## src/rtl/field_pkg.sv

```systemverilog
// Shared widths, requester ids and the compare-index bit reversal
// for the field lookup scheduler.
package field_pkg;

    localparam int X_BITS       = 10;
    localparam int ACC_BITS     = 11;
    localparam int BUCKET_BITS  = 5;
    localparam int CMP_BITS     = 5;
    localparam int FRAC_BITS    = 2;
    localparam int STARVE_LIMIT = 8;

    localparam logic [1:0] REQ_LINE  = 2'd0;
    localparam logic [1:0] REQ_PIXEL = 2'd1;
    localparam logic [1:0] REQ_BG    = 2'd2;

    function automatic logic [CMP_BITS-1:0] bitrev(input logic [CMP_BITS-1:0] v);
        logic [CMP_BITS-1:0] r;
        r = '0;
        for (int i = 0; i < CMP_BITS; i++) begin
            r[i] = v[CMP_BITS-1-i];
        end
        return r;
    endfunction

endpackage

```

## src/rtl/field_rr_arbiter.sv

```systemverilog
// Three-way grant: line has fixed priority, pixel/background share a
// round-robin slot, and background is forced through after a starvation wait.
module field_rr_arbiter
    import field_pkg::*;
#(
    parameter int STARVE_LIMIT_P = STARVE_LIMIT
) (
    input  logic       clk,
    input  logic       reset,
    input  logic       flush,
    input  logic [2:0] req_valid,
    output logic [2:0] grant
);

    localparam int SW = $clog2(STARVE_LIMIT_P + 1);

    logic          r_rr_bg;     // 0: pointer names pixel, 1: names background
    logic [SW-1:0] r_starve;
    logic [2:0]    w_grant;
    logic          w_starved;

    assign w_starved = (r_starve == SW'(STARVE_LIMIT_P));

    always_comb begin
        w_grant = 3'b000;
        if (flush) begin
            w_grant = 3'b000;
        end else if (w_starved && req_valid[REQ_BG]) begin
            w_grant = 3'b100;
        end else if (req_valid[REQ_LINE]) begin
            w_grant = 3'b001;
        end else if (!r_rr_bg) begin
            if (req_valid[REQ_PIXEL])   w_grant = 3'b010;
            else if (req_valid[REQ_BG]) w_grant = 3'b100;
        end else begin
            if (req_valid[REQ_BG])         w_grant = 3'b100;
            else if (req_valid[REQ_PIXEL]) w_grant = 3'b010;
        end
    end

    assign grant = w_grant;

    always_ff @(posedge clk or posedge reset) begin
        if (reset) begin
            r_rr_bg  <= 1'b0;
            r_starve <= '0;
        end else begin
            if (w_grant[REQ_PIXEL]) begin
                r_rr_bg <= 1'b1;
            end else if (w_grant[REQ_BG]) begin
                r_rr_bg <= 1'b0;
            end

            if (flush || !req_valid[REQ_BG] || w_grant[REQ_BG]) begin
                r_starve <= '0;
            end else if (!w_starved) begin
                r_starve <= r_starve + 1'b1;
            end
        end
    end

endmodule

```

## src/rtl/field_lookup_sched.sv

```systemverilog
// Time-shares the field table port and accumulate datapath between the
// line, pixel and background requesters; two-edge latency, one per cycle.
module field_lookup_sched
    import field_pkg::*;
#(
    parameter int X_BITS       = field_pkg::X_BITS,
    parameter int ACC_BITS     = field_pkg::ACC_BITS,
    parameter int BUCKET_BITS  = field_pkg::BUCKET_BITS,
    parameter int CMP_BITS     = field_pkg::CMP_BITS,
    parameter int FRAC_BITS    = field_pkg::FRAC_BITS,
    parameter int STARVE_LIMIT = field_pkg::STARVE_LIMIT
) (
    input  logic                          clk,
    input  logic                          reset,
    input  logic                          flush,
    input  logic [2:0]                    req_valid,
    output logic [2:0]                    req_ready,
    input  logic [3*X_BITS-1:0]           req_coord,
    input  logic [3*ACC_BITS-1:0]         req_acc,
    output logic [X_BITS-BUCKET_BITS-1:0] tbl_idx,
    input  logic [FRAC_BITS+CMP_BITS-1:0] tbl_data,
    output logic                          rsp_valid,
    output logic [1:0]                    rsp_id,
    output logic [ACC_BITS-1:0]           rsp_acc,
    output logic                          busy
);

    logic [2:0]          w_grant;
    logic [1:0]          w_gnt_id;
    logic [X_BITS-1:0]   w_sel_coord;
    logic [ACC_BITS-1:0] w_sel_acc;

    logic                r_s1_valid;
    logic [1:0]          r_s1_id;
    logic [X_BITS-1:0]   r_s1_coord;
    logic [ACC_BITS-1:0] r_s1_acc;

    logic                r_rsp_valid;
    logic [1:0]          r_rsp_id;
    logic [ACC_BITS-1:0] r_rsp_acc;

    logic [FRAC_BITS-1:0] w_delta;
    logic [CMP_BITS-1:0]  w_cmp_val;
    logic                 w_ge;
    logic [ACC_BITS-1:0]  w_sum;

    field_rr_arbiter #(
        .STARVE_LIMIT_P (STARVE_LIMIT)
    ) u_arb (
        .clk       (clk),
        .reset     (reset),
        .flush     (flush),
        .req_valid (req_valid),
        .grant     (w_grant)
    );

    always_comb begin
        w_gnt_id = REQ_LINE;
        if (w_grant[REQ_PIXEL])   w_gnt_id = REQ_PIXEL;
        else if (w_grant[REQ_BG]) w_gnt_id = REQ_BG;
    end

    assign w_sel_coord = req_coord[w_gnt_id*X_BITS +: X_BITS];
    assign w_sel_acc   = req_acc[w_gnt_id*ACC_BITS +: ACC_BITS];

    // Flush suppresses the grant, so S1 goes invalid on its own.
    always_ff @(posedge clk or posedge reset) begin
        if (reset) begin
            r_s1_valid <= 1'b0;
            r_s1_id    <= '0;
            r_s1_coord <= '0;
            r_s1_acc   <= '0;
        end else begin
            r_s1_valid <= |w_grant;
            if (|w_grant) begin
                r_s1_id    <= w_gnt_id;
                r_s1_coord <= w_sel_coord;
                r_s1_acc   <= w_sel_acc;
            end
        end
    end

    assign w_delta   = tbl_data[FRAC_BITS+CMP_BITS-1:CMP_BITS];
    assign w_cmp_val = tbl_data[CMP_BITS-1:0];
    assign w_ge      = (w_cmp_val >= bitrev(r_s1_coord[CMP_BITS-1:0]));
    assign w_sum     = r_s1_acc
                     + {{(ACC_BITS-FRAC_BITS){1'b0}}, w_delta}
                     + {{(ACC_BITS-1){1'b0}}, w_ge};

    always_ff @(posedge clk or posedge reset) begin
        if (reset) begin
            r_rsp_valid <= 1'b0;
            r_rsp_id    <= '0;
            r_rsp_acc   <= '0;
        end else begin
            r_rsp_valid <= r_s1_valid && !flush;
            if (r_s1_valid && !flush) begin
                r_rsp_id  <= r_s1_id;
                r_rsp_acc <= w_sum;
            end
        end
    end

    assign req_ready = w_grant;
    assign tbl_idx   = r_s1_coord[X_BITS-1:BUCKET_BITS];
    assign rsp_valid = r_rsp_valid;
    assign rsp_id    = r_rsp_id;
    assign rsp_acc   = r_rsp_acc;
    assign busy      = r_s1_valid | r_rsp_valid;

endmodule

```

## config.mk

```make
export PLATFORM = asap7
export DESIGN_NAME = field_lookup_sched
export DESIGN_NICKNAME = d
export VERILOG_FILES = /design/src/rtl/field_pkg.sv /design/src/rtl/field_rr_arbiter.sv /design/src/rtl/field_lookup_sched.sv
export SDC_FILE = /design/constraint.sdc
export NUM_CORES = 1
export LEC_CHECK = 0
export ABC_AREA = 1
export BUFFER_PORTS_ARGS = -buffer_cell BUFx2_ASAP7_75t_R
export CAP_MARGIN = 10
export CORE_MARGIN = 2
export CORE_UTILIZATION = 35
export CORNER = WC
export DETAILED_ROUTE_END_ITERATION = 10
export PLACE_DENSITY = 0.62
export SLEW_MARGIN = 20
export SYNTH_ARGS = -nofsm -noshare
export SYNTH_HDL_FRONTEND = slang
export SYNTH_SLANG_ARGS = --single-unit
```

## constraint.sdc

```tcl
# times in ps, capacitances in fF
create_clock -name clk -period 491 [get_ports clk]
set_input_delay 49.1 -clock clk [delete_from_list [all_inputs] [get_ports clk]]
set_output_delay 49.1 -clock clk [all_outputs]
set_load 1 [all_outputs]
```

==> impl_metrics.json, run 1 <==
{
  "status": "finished with violations",
  "failed_checks": "setup timing",
  "rsz0062_at_grt": "yes",
  "fin_area_sq_um": 60.49,
  "ys_seq_area_share_pct": 34.18,
  "critPathLaunchType": "flip-flop",
  "p_leak_nw": 555.3,
  "hold_depth": 5,
  "core-area_sq_um": 131.7,
  "die_area_sq_um": 245.6,
  "worst_slack_ps": -30.06,
  "setup_viol": 9,
  "route.vias.total": 3477,
  "layout.nets": 620,
  "reg2reg_slack_ps": -30,
  "synthToLayoutAreaGrowth_pct": 26.84,
  "skew_ps": 6.001,
  "synth_warnings": 1,
  "cellPowerDensity_nw_per_um2": 4113,
  "hold_viol_final": 0,
  "ant_nets": 0,
  "grt.overflow.total": 0,
  "drc": 0,
  "ys_ff_latch": 43,
  "stdcell_count": 627,
  "die_w_microns": 15.67,
  "crit_start": "r_s1_coord[2]",
  "crit_path_max_fanout": 3,
  "fin_crit_ps": 521.1,
  "setup.worst_path.end_class": "flip-flop",
  "timing.rr.end": "rsp_acc[4]",
  "drive_above_1_share_pct": 32.23,
  "grt_max_degree": 27,
  "hp-start": "req_coord[5]",
  "clk_pin_slew_ps": 42,
  "io_buffers": 98,
  "max_freq_mhz": 1919,
  "root_buffer": "BUFx4",
  "timing.final.max_slew_violations": 0,
  "ir_drop_mv": 1.225,
  "tightestPinTransition_ps": 181.2,
  "synth_cell_types": 28,
  "dr.pass1.iters": 4,
  "antenna_cells": 0,
  "grt_pass1_wl_mm": 1.736,
  "dieHeight_microns": 15.67,
  "cts_htree_levels": 2,
  "grt_util_all_layers_pct": 5.457,
  "drv_cap": 0,
  "cp.arrival_ps": 578,
  "slew_headroom_pct": 43.37,
  "power_w": 0.0002488,
  "place.gp.congestion": 0.5429,
  "fin_crit_sh_pct": 106.1,
  "num_rows": 42,
  "synth.avg_cell_area_sq_um": 0.1217,
  "drt-total-wl_mm": 1.091,
  "clock_latency_ps": 85,
  "netlist_area_sq_um": 47.69,
  "ios": 99,
  "crit_end": "rsp_acc[4]",
  "dp_hpwl_microns": 919.7,
  "wire_per_inst_microns": 1.740,
  "cts_tree": "built",
  "drt_iter0_markers": 49,
  "critPathKind": "reg2reg",
  "postSynthCellCount": 392,
  "start_util_pct": 36.22,
  "dpl.cell_count": 614,
  "clockBufferDepth": 2,
  "grt_pass1_vias": 3540,
  "clkSinkCount": 43,
  "viasPerCell": 5.545,
  "crit_required_ps": 548,
  "placed_cell_area_sq_um": 59.02,
  "timing.rr.start": "r_s1_coord[2]",
  "reg2reg_depth": 10,
  "hold_class": "in2reg",
  "cts_made_buffers": 5
}
logic make-up after synthesis:
| logic type | share of synthesized area [%] |
|---|---|
| AO/OA/AOI/OAI | 22.71 |
| buffers and inverters | 12.66 |
| other | 0.09172 |
| adder cells (fa/ha/maj) | 0.8560 |
| AND/OR/NAND/NOR | 28.49 |
| flip-flops | 34.18 |
| XOR/XNOR | 1.009 |
through the flow:
| stage | TNS [ps] | hold WS, ps | setup slack (ps) | utilization (%) |
|---|---|---|---|---|
| floorplan | -89.12 | 78.44 | -48.13 | - |
| global placement | -119.3 | 82.86 | -28.91 | 44.83 |
| detailed placement | -203.7 | 83.51 | -40.21 | 44.83 |
| CTS | -166.3 | 12.42 | -32.56 | 45.77 |
| global route | -293.7 | 15.41 | -48.04 | 45.95 |
| finish | -138.0 | 12.69 | -30.06 | 45.95 |
power breakdown:
part	leakage, nW	internal [W]	total, W	switching, W
Clock	13.2	0.0000174	0.0000475	0.0000301
Combinational	444	0.0000483	0.000104	0.0000557
Sequential	98.0	0.0000872	0.0000969	0.00000956
sequential cells by signal, indices dropped and copies added, names as in the netlist:
name and flops:
u_arb.r_rr_bg 1, r_s1_acc 11, r_s1_coord 10, r_s1_valid 1, rsp_acc 11, rsp_id 2, rsp_valid 1, u_arb.r_starve 4
r_s1_id 2
final cells by class:
class	count	area, sq um
Timing Repair Buffer	124	9.448
Clock buffer	5	0.5103
Inverter	93	4.112
Sequential cell	43	16.30
Tap cell	84	2.449
Tie cell	43	1.881
Multi-Input combinational cell	232	25.50
Clock inverter	3	0.2916
Fill cell	767	71.17
worst min-delay path by stage:
stage	endpoint	slack, ps
after floorplan	u_arb.r_starve[1]	78
after detailed placement	rsp_acc[3]	84
after CTS	r_s1_coord[5]	12
after global placement	rsp_acc[3]	83
after global routing	r_s1_coord[8]	15
final	r_s1_coord[5]	13
layout by cell type (no fill, tap or decap), drive strengths merged:
master,n
BUF,129
INV,96
NAND2,55
OAI21,47
DFFASRHQN,43
TIEHI,43
AOI21,25
OR2,23
NAND3,23
NOR2,19
AO21,11
AND2,6
XOR2,3
AO22,3
OAI22,3
OA22,3
OA21,2
OR3,2
NOR3,2
AND3,2
FA,2
AND4,1
Yosys cell counts (all sizes together):
cell | number | area share, %
AOI21 | 25 | 6.1
INV | 93 | 8.6
NAND2 | 55 | 10
OR3 | 2 | 0.37
AND2 | 6 | 1.1
AND3 | 2 | 0.37
OA22 | 3 | 0.92
XOR2 | 3 | 1.0
OAI21 | 47 | 11
FA | 2 | 0.86
AO21 | 11 | 2.0
NOR3 | 2 | 0.67
OR2 | 23 | 4.2
DFFASRHQN | 43 | 34
OAI22 | 3 | 0.92
NOR2 | 19 | 3.6
OA21 | 2 | 0.43
BUF | 23 | 4.1
TIEHI | 1 | 0.092
NAND3 | 23 | 7.7
AND4 | 1 | 0.21
AO22 | 3 | 0.83
routing by layer:
layer	track usage (%)	wire, microns
M2	10.43	376
M7	0	0
M4	2.351	99
M3	11.29	533
M5	2.560	82
M6	0	0
worst max-delay path, cell delays in order (launching register included):
cell and delay, ps:
DFFASRHQNx1 107, AO22x1 49, OA21x2 37, OA22x2 42, FAx1 39, INVx1 30
FAx1 46, NOR2x1 31, AND2x2 39, XOR2x2 48, AO21x1 26
what timing repair did:
action / CTS / global route
pin swaps: 1 / 0
cloned: 0 / 0
setup endpoints to repair: 10 / 12
resized for setup: 2 / 3
hold buffers: 1 / 0
hold endpoints to repair: 4 / 0
setup buffers: 3 / 1
No activity file was read; power rests on OpenSTA's default activity.
==> inputs of run 2 (changes only) <==
--- a/config.mk
+++ b/config.mk
@@ -9,10 +9,10 @@
 export BUFFER_PORTS_ARGS = -buffer_cell BUFx2_ASAP7_75t_R
 export CAP_MARGIN = 10
 export CORE_MARGIN = 2
-export CORE_UTILIZATION = 35
+export CORE_UTILIZATION = 43
 export CORNER = WC
 export DETAILED_ROUTE_END_ITERATION = 10
-export PLACE_DENSITY = 0.62
+export PLACE_DENSITY = 0.73
 export SLEW_MARGIN = 20
 export SYNTH_ARGS = -nofsm -noshare
 export SYNTH_HDL_FRONTEND = slang
==> run 2 against run 1 <==
- clock power decreased by 6.1%
- flip-flop and latch count is the same
- maximum frequency down 1.5%
- hold slack got worse by 4.0 ps
- setup slack worse by 7.9 ps
- combinational power barely moved
- largest cell class unchanged
- sequential power barely moved
- non-clock buffer count did not move
- cell count fell by 1.3%
- die area fell by 14%
- the run still ends with setup timing unresolved
==> impl_metrics.json, run 2 (synthesis gave the netlist of run 1 again) <==
{
  "regArea_sq_um": 16.30,
  "hold_class": "in2reg",
  "ir_drop_mv": 1.494,
  "core-area_sq_um": 107.5,
  "slew_headroom_pct": 34.32,
  "die_area_sq_um": 211.2,
  "cellPowerDensity_nw_per_um2": 4080,
  "power_w": 0.0002451,
  "route.vias.total": 3568,
  "tightestPinTransition_ps": 210.2,
  "fin_crit_ps": 529.0,
  "crit_path_max_fanout": 4,
  "critPathKind": "reg2reg",
  "p_leak_nw": 553.1,
  "hold_viol_final": 0,
  "dpl.cell_count": 606,
  "timing.final.max_slew_violations": 0,
  "start_util_pct": 44.37,
  "viasPerCell": 5.764,
  "crit_required_ps": 541,
  "clk_pin_slew_ps": 65,
  "layout_common_cells": "119 x BUFx2, 90 x INVx1, 54 x NAND2x1, 47 x OAI21x1",
  "grt_pass1_vias": 3624,
  "clkSinkCount": 43,
  "path_cells": "AO22x1, OA21x2, OA22x2, FAx1, BUFx3, NAND2x1, NAND3x1, NOR3x1, XOR2x2, OAI21x1",
  "io_buffers": 98,
  "seqPwrFrac_pct": 39.6,
  "skew_ps": 9.432,
  "clockBufferDepth": 2,
  "num_rows": 38,
  "failed_checks": "setup timing",
  "setup.worst_path.end_class": "flip-flop",
  "ios": 99,
  "max_freq_mhz": 1890,
  "p_sw_share_pct": 37.82,
  "m2_length_microns": 363,
  "status": "finished with violations",
  "drv_cap": 0,
  "fillers": 640,
  "layout_commonest_cell": "BUFx2",
  "antenna_cells": 0,
  "path_buf_inv": 1,
  "ant_nets": 0,
  "grt_max_degree": 28,
  "wire_per_inst_microns": 1.730,
  "crit_family": "compound AO/OA/AOI/OAI gates",
  "wl_m3_microns": 500,
  "die_w_microns": 14.53,
  "place.gp.congestion": 0.5760,
  "root_buffer": "BUFx2",
  "route.m4.wl_microns": 100,
  "rsz0062_at_grt": "yes",
  "intPower_w": 0.0001519,
  "drc": 0,
  "drt-total-wl_mm": 1.071,
  "power.share.clock_pct": 18.2,
  "switchingPower_w": 0.00009269,
  "stdcell_count": 619,
  "dp_hpwl_microns": 889.6,
  "worst_slack_ps": -37.99,
  "grt_pass1_wl_mm": 1.747,
  "layout.nets": 620,
  "critPathLaunchType": "flip-flop",
  "cts_htree_levels": 2,
  "dr.pass1.iters": 4,
  "crit_slowest_cell": "DFFASRHQNx1",
  "synthToLayoutAreaGrowth_pct": 25.96,
  "cts_tree": "built",
  "fin_crit_sh_pct": 107.7,
  "clock_latency_ps": 84,
  "comb_power_share_pct": 42.2,
  "drive_above_1_share_pct": 32.23,
  "cts_made_buffers": 5,
  "grt_util_all_layers_pct": 6.280,
  "drt_iter0_markers": 55,
  "setup_viol": 9,
  "cp.arrival_ps": 579,
  "grt.overflow.total": 0,
  "dieHeight_microns": 14.53,
  "multi_input_comb_area_sq_um": 25.37,
  "slowest_delay_ps": 113
}
==> run 2: metal layers <==
layer	up-vias	part of all wire [%]	track usage, %
M1	1445	-	-
M2	1874	34	12.32
M3	172	47	12.26
M4	77	9.3	2.473
M5	0	9.9	3.804
M6	0	0	0
M7	-	0	0
==> run 2: area by class of cell <==
class / instances / area share [%]
multi-input cells: 232 / 42.23
flip-flops and latches: 43 / 27.14
repair buffers: 124 / 15.73
inverters: 93 / 6.845
well taps: 76 / 3.689
tie cells: 43 / 3.131
clock buffers: 6 / 0.9466
clock inverters: 2 / 0.2913
==> run 2: final timing paths <==
| kind | cells after the start | startpoint | slack (ps) | endpoint |
|---|---|---|---|---|
| min reg2reg | 1 | rsp_acc[3] | 80 | rsp_acc[3] |
| max in group asynchronous | 4 | reset | 324 | r_s1_coord[8] |
| max | 10 | r_s1_coord[2] | -38 | rsp_acc[10] |
| max reg2reg | 10 | r_s1_coord[2] | -38 | rsp_acc[10] |
| min in group asynchronous | 3 | reset | 25 | rsp_valid |
| min | 5 | req_coord[5] | 9 | r_s1_coord[5] |
==> run 2: worst register-to-register path, delay by kind of cell, from the launching register on <==
family | cells | stage delay, ps
simple gates | 3 | 107
flops | 1 | 113
xor+xnor | 1 | 47
buf+inv | 1 | 42
compound gates | 4 | 144
fa+ha+maj | 1 | 41
==> run 2: power by group through the flow <==
stage / combinational (W) / sequential (W) / clock (W)
floorplan: 0.0000759 / 0.0000978 / 0
global placement: 0.000102 / 0.0000987 / 0
detailed placement: 0.000103 / 0.0000991 / 0
CTS: 0.000105 / 0.0000972 / 0.0000455
global route: 0.000111 / 0.0000983 / 0.0000479
finish: 0.000104 / 0.0000970 / 0.0000446
==> run 2: what timing repair did <==
item                       in CTS  in global routing
setup buffers                   4                  0
gates resized for setup         4                  1
hold buffers                    1                  0
setup endpoints to repair      10                 10
pin swaps                      10                  4
hold endpoints to repair       10                  0
==> run 2: stage by stage <==
stage / hold WS, ps / area, sq um / setup WS [ps] / TNS, ps / util (%)
after floorplan: 78.44 / 49.53 / -48.13 / -89.12 / -
after global placement: 82.75 / 58.77 / -29.76 / -123.1 / 54.68
after detailed placement: 82.80 / 58.77 / -37.67 / -208.0 / 54.68
after CTS: 8.024 / 60.06 / -39.95 / -235.7 / 55.87
after global routing: 4.439 / 60.07 / -61.29 / -427.0 / 55.89
final: 8.708 / 60.07 / -37.99 / -224.1 / 55.89
==> inputs of run 3 (changes only) <==
--- a/config.mk
+++ b/config.mk
@@ -13,6 +13,7 @@
 export CORNER = WC
 export DETAILED_ROUTE_END_ITERATION = 10
 export PLACE_DENSITY = 0.73
+export REMOVE_ABC_BUFFERS = 1
 export SLEW_MARGIN = 20
 export SYNTH_ARGS = -nofsm -noshare
 export SYNTH_HDL_FRONTEND = slang
==> run 3 against run 2 <==
- critical path type unchanged
- sequential power about the same
- critical endpoint is now rsp_acc[4]
- the run still ends with setup timing unresolved
- non-clock buffer count rose by 7
- combinational power hardly changed
- register-to-register slack got worse by 12 ps
- setup slack worse by 12 ps
- die area is the same
- clock-buffer cell count grew 2
==> impl_metrics.json, run 3 (synthesis gave the netlist of run 1 again) <==
{
  "layout_commonest_cell": "BUFx2",
  "drt_iter0_markers": 74,
  "crit_path_max_fanout": 3,
  "fin_crit_sh_pct": 110.2,
  "placed_cell_area_sq_um": 59.30,
  "tightestPinTransition_ps": 159.9,
  "ant_nets": 0,
  "viasPerCell": 5.724,
  "fin_area_sq_um": 60.70,
  "synthToLayoutAreaGrowth_pct": 27.27,
  "grt_max_degree": 23,
  "fin_crit_ps": 541.3,
  "clock_latency_ps": 81,
  "cp.arrival_ps": 597,
  "num_rows": 38,
  "grt.overflow.total": 0,
  "cts_htree_levels": 2,
  "power_w": 0.0002461,
  "dpl.cell_count": 611,
  "hold_class": "in2reg",
  "p_leak_nw": 566.7,
  "cellPowerDensity_nw_per_um2": 4054,
  "grt_pass1_wl_mm": 1.701,
  "dieHeight_microns": 14.53,
  "dp_hpwl_microns": 895.5,
  "crit_slowest_cell": "DFFASRHQNx1",
  "die_area_sq_um": 211.2,
  "start_util_pct": 44.37,
  "clkSinkCount": 43,
  "place_ws_ps": -53.01,
  "timing.final.max_slew_violations": 0,
  "stdcell_count": 626,
  "failed_checks": "setup timing",
  "wire_per_inst_microns": 1.674,
  "route.vias.total": 3583,
  "path_buf_inv": 1,
  "ir_drop_mv": 1.872,
  "critPathMostFrequentCell": "FAx1",
  "grt_pass1_vias": 3504,
  "skew_ps": 7.828,
  "slew_headroom_pct": 50.04,
  "path_cells": "AO22x1, OA21x2, OA22x2, FAx1, INVx1, FAx1, NOR2x1, AND2x2, XOR2x2, AO21x1",
  "hold_viol_final": 0,
  "drv_cap": 0,
  "crit_family": "compound AO/OA/AOI/OAI gates",
  "core-area_sq_um": 107.5,
  "worst_slack_ps": -50.29,
  "cts_tree": "built",
  "clockBufferDepth": 2,
  "layout_common_cells": "124 x BUFx2, 91 x INVx1, 54 x NAND2x1, 47 x OAI21x1",
  "antenna_cells": 0,
  "root_buffer": "BUFx2",
  "drive_above_1_share_pct": 32.73,
  "slowest_delay_ps": 110,
  "clk_pin_slew_ps": 57,
  "rsz0062_at_grt": "yes",
  "grt_util_all_layers_pct": 6.141,
  "die_w_microns": 14.53,
  "drt-total-wl_mm": 1.048,
  "max_freq_mhz": 1847,
  "critPathLaunchType": "flip-flop",
  "cts_made_buffers": 5,
  "status": "finished with violations",
  "critPathKind": "reg2reg",
  "setup_viol": 9,
  "ios": 99,
  "dr.pass1.iters": 3,
  "drc": 0,
  "io_buffers": 98,
  "setup.worst_path.end_class": "flip-flop",
  "crit_required_ps": 547,
  "place.gp.congestion": 0.5497,
  "layout.nets": 627
}
run 3: cell count changes in the layout (fill, tap and decap cells not counted), sizes merged:
cell and change:
BUF +9, INV -2
run 3: power breakdown:
| part | leakage, nW | switching, W | internal, W |
|---|---|---|---|
| Clock | 12.3 | 0.0000250 | 0.0000204 |
| Combinational | 456 | 0.0000548 | 0.0000488 |
| Sequential | 98.0 | 0.00000941 | 0.0000872 |
run 3: worst min-delay path, cell delays in order:
cell	delay [ps]
BUFx2	23
INVx1	13
OAI21x1	12
AOI21x1	17
OAI21x1	13
run 3: cell type report:
cell class                 instances  area [sq um]
inverter                          93         4.112
timing repair buffer             131         10.09
clock buffer                       8        0.7873
sequential                        43         16.30
fill                             633         46.79
tap                               76         2.216
multi-input combinational        232         25.31
tie                               43         1.881
run 3: final timing paths:
path | startpoint | cells after the start | slack, ps | to
max | r_s1_coord[3] | 10 | -50 | rsp_acc[4]
min | req_acc[10] | 5 | 13 | r_s1_acc[10]
max reg2reg | r_s1_coord[3] | 10 | -50 | rsp_acc[4]
min reg2reg | rsp_acc[3] | 1 | 81 | rsp_acc[3]
max in group asynchronous | reset | 7 | 313 | r_s1_coord[4]
min in group asynchronous | reset | 4 | 19 | rsp_acc[4]
run 3: per-stage QoR:
stage | hold slack (ps) | TNS, ps | util (%)
floorplan | 78.45 | -8431 | -
global placement | 82.65 | -247.2 | 54.76
detailed placement | 66.66 | -312.9 | 55.17
CTS | 11.29 | -377.4 | 56.31
global route | 8.982 | -508.9 | 56.47
finish | 12.88 | -321.0 | 56.47
run 3: timing repair:
action / CTS / global route
setup buffers: 3 / 2
setup endpoints to repair: 12 / 18
hold endpoints to repair: 7 / 0
hold buffers: 2 / 0
pin swaps: 2 / 1
gates resized for setup: 3 / 2
run 3: per-layer routing:
layer / global-route usage, % / vias to the layer above / wire length, microns
M1: - / 1459 / -
M2: 11.62 / 1895 / 350
M3: 12.19 / 167 / 500
M4: 3.570 / 60 / 125
M5: 2.758 / 2 / 71
M6: 0 / 0 / 0
M7: 0 / - / 0
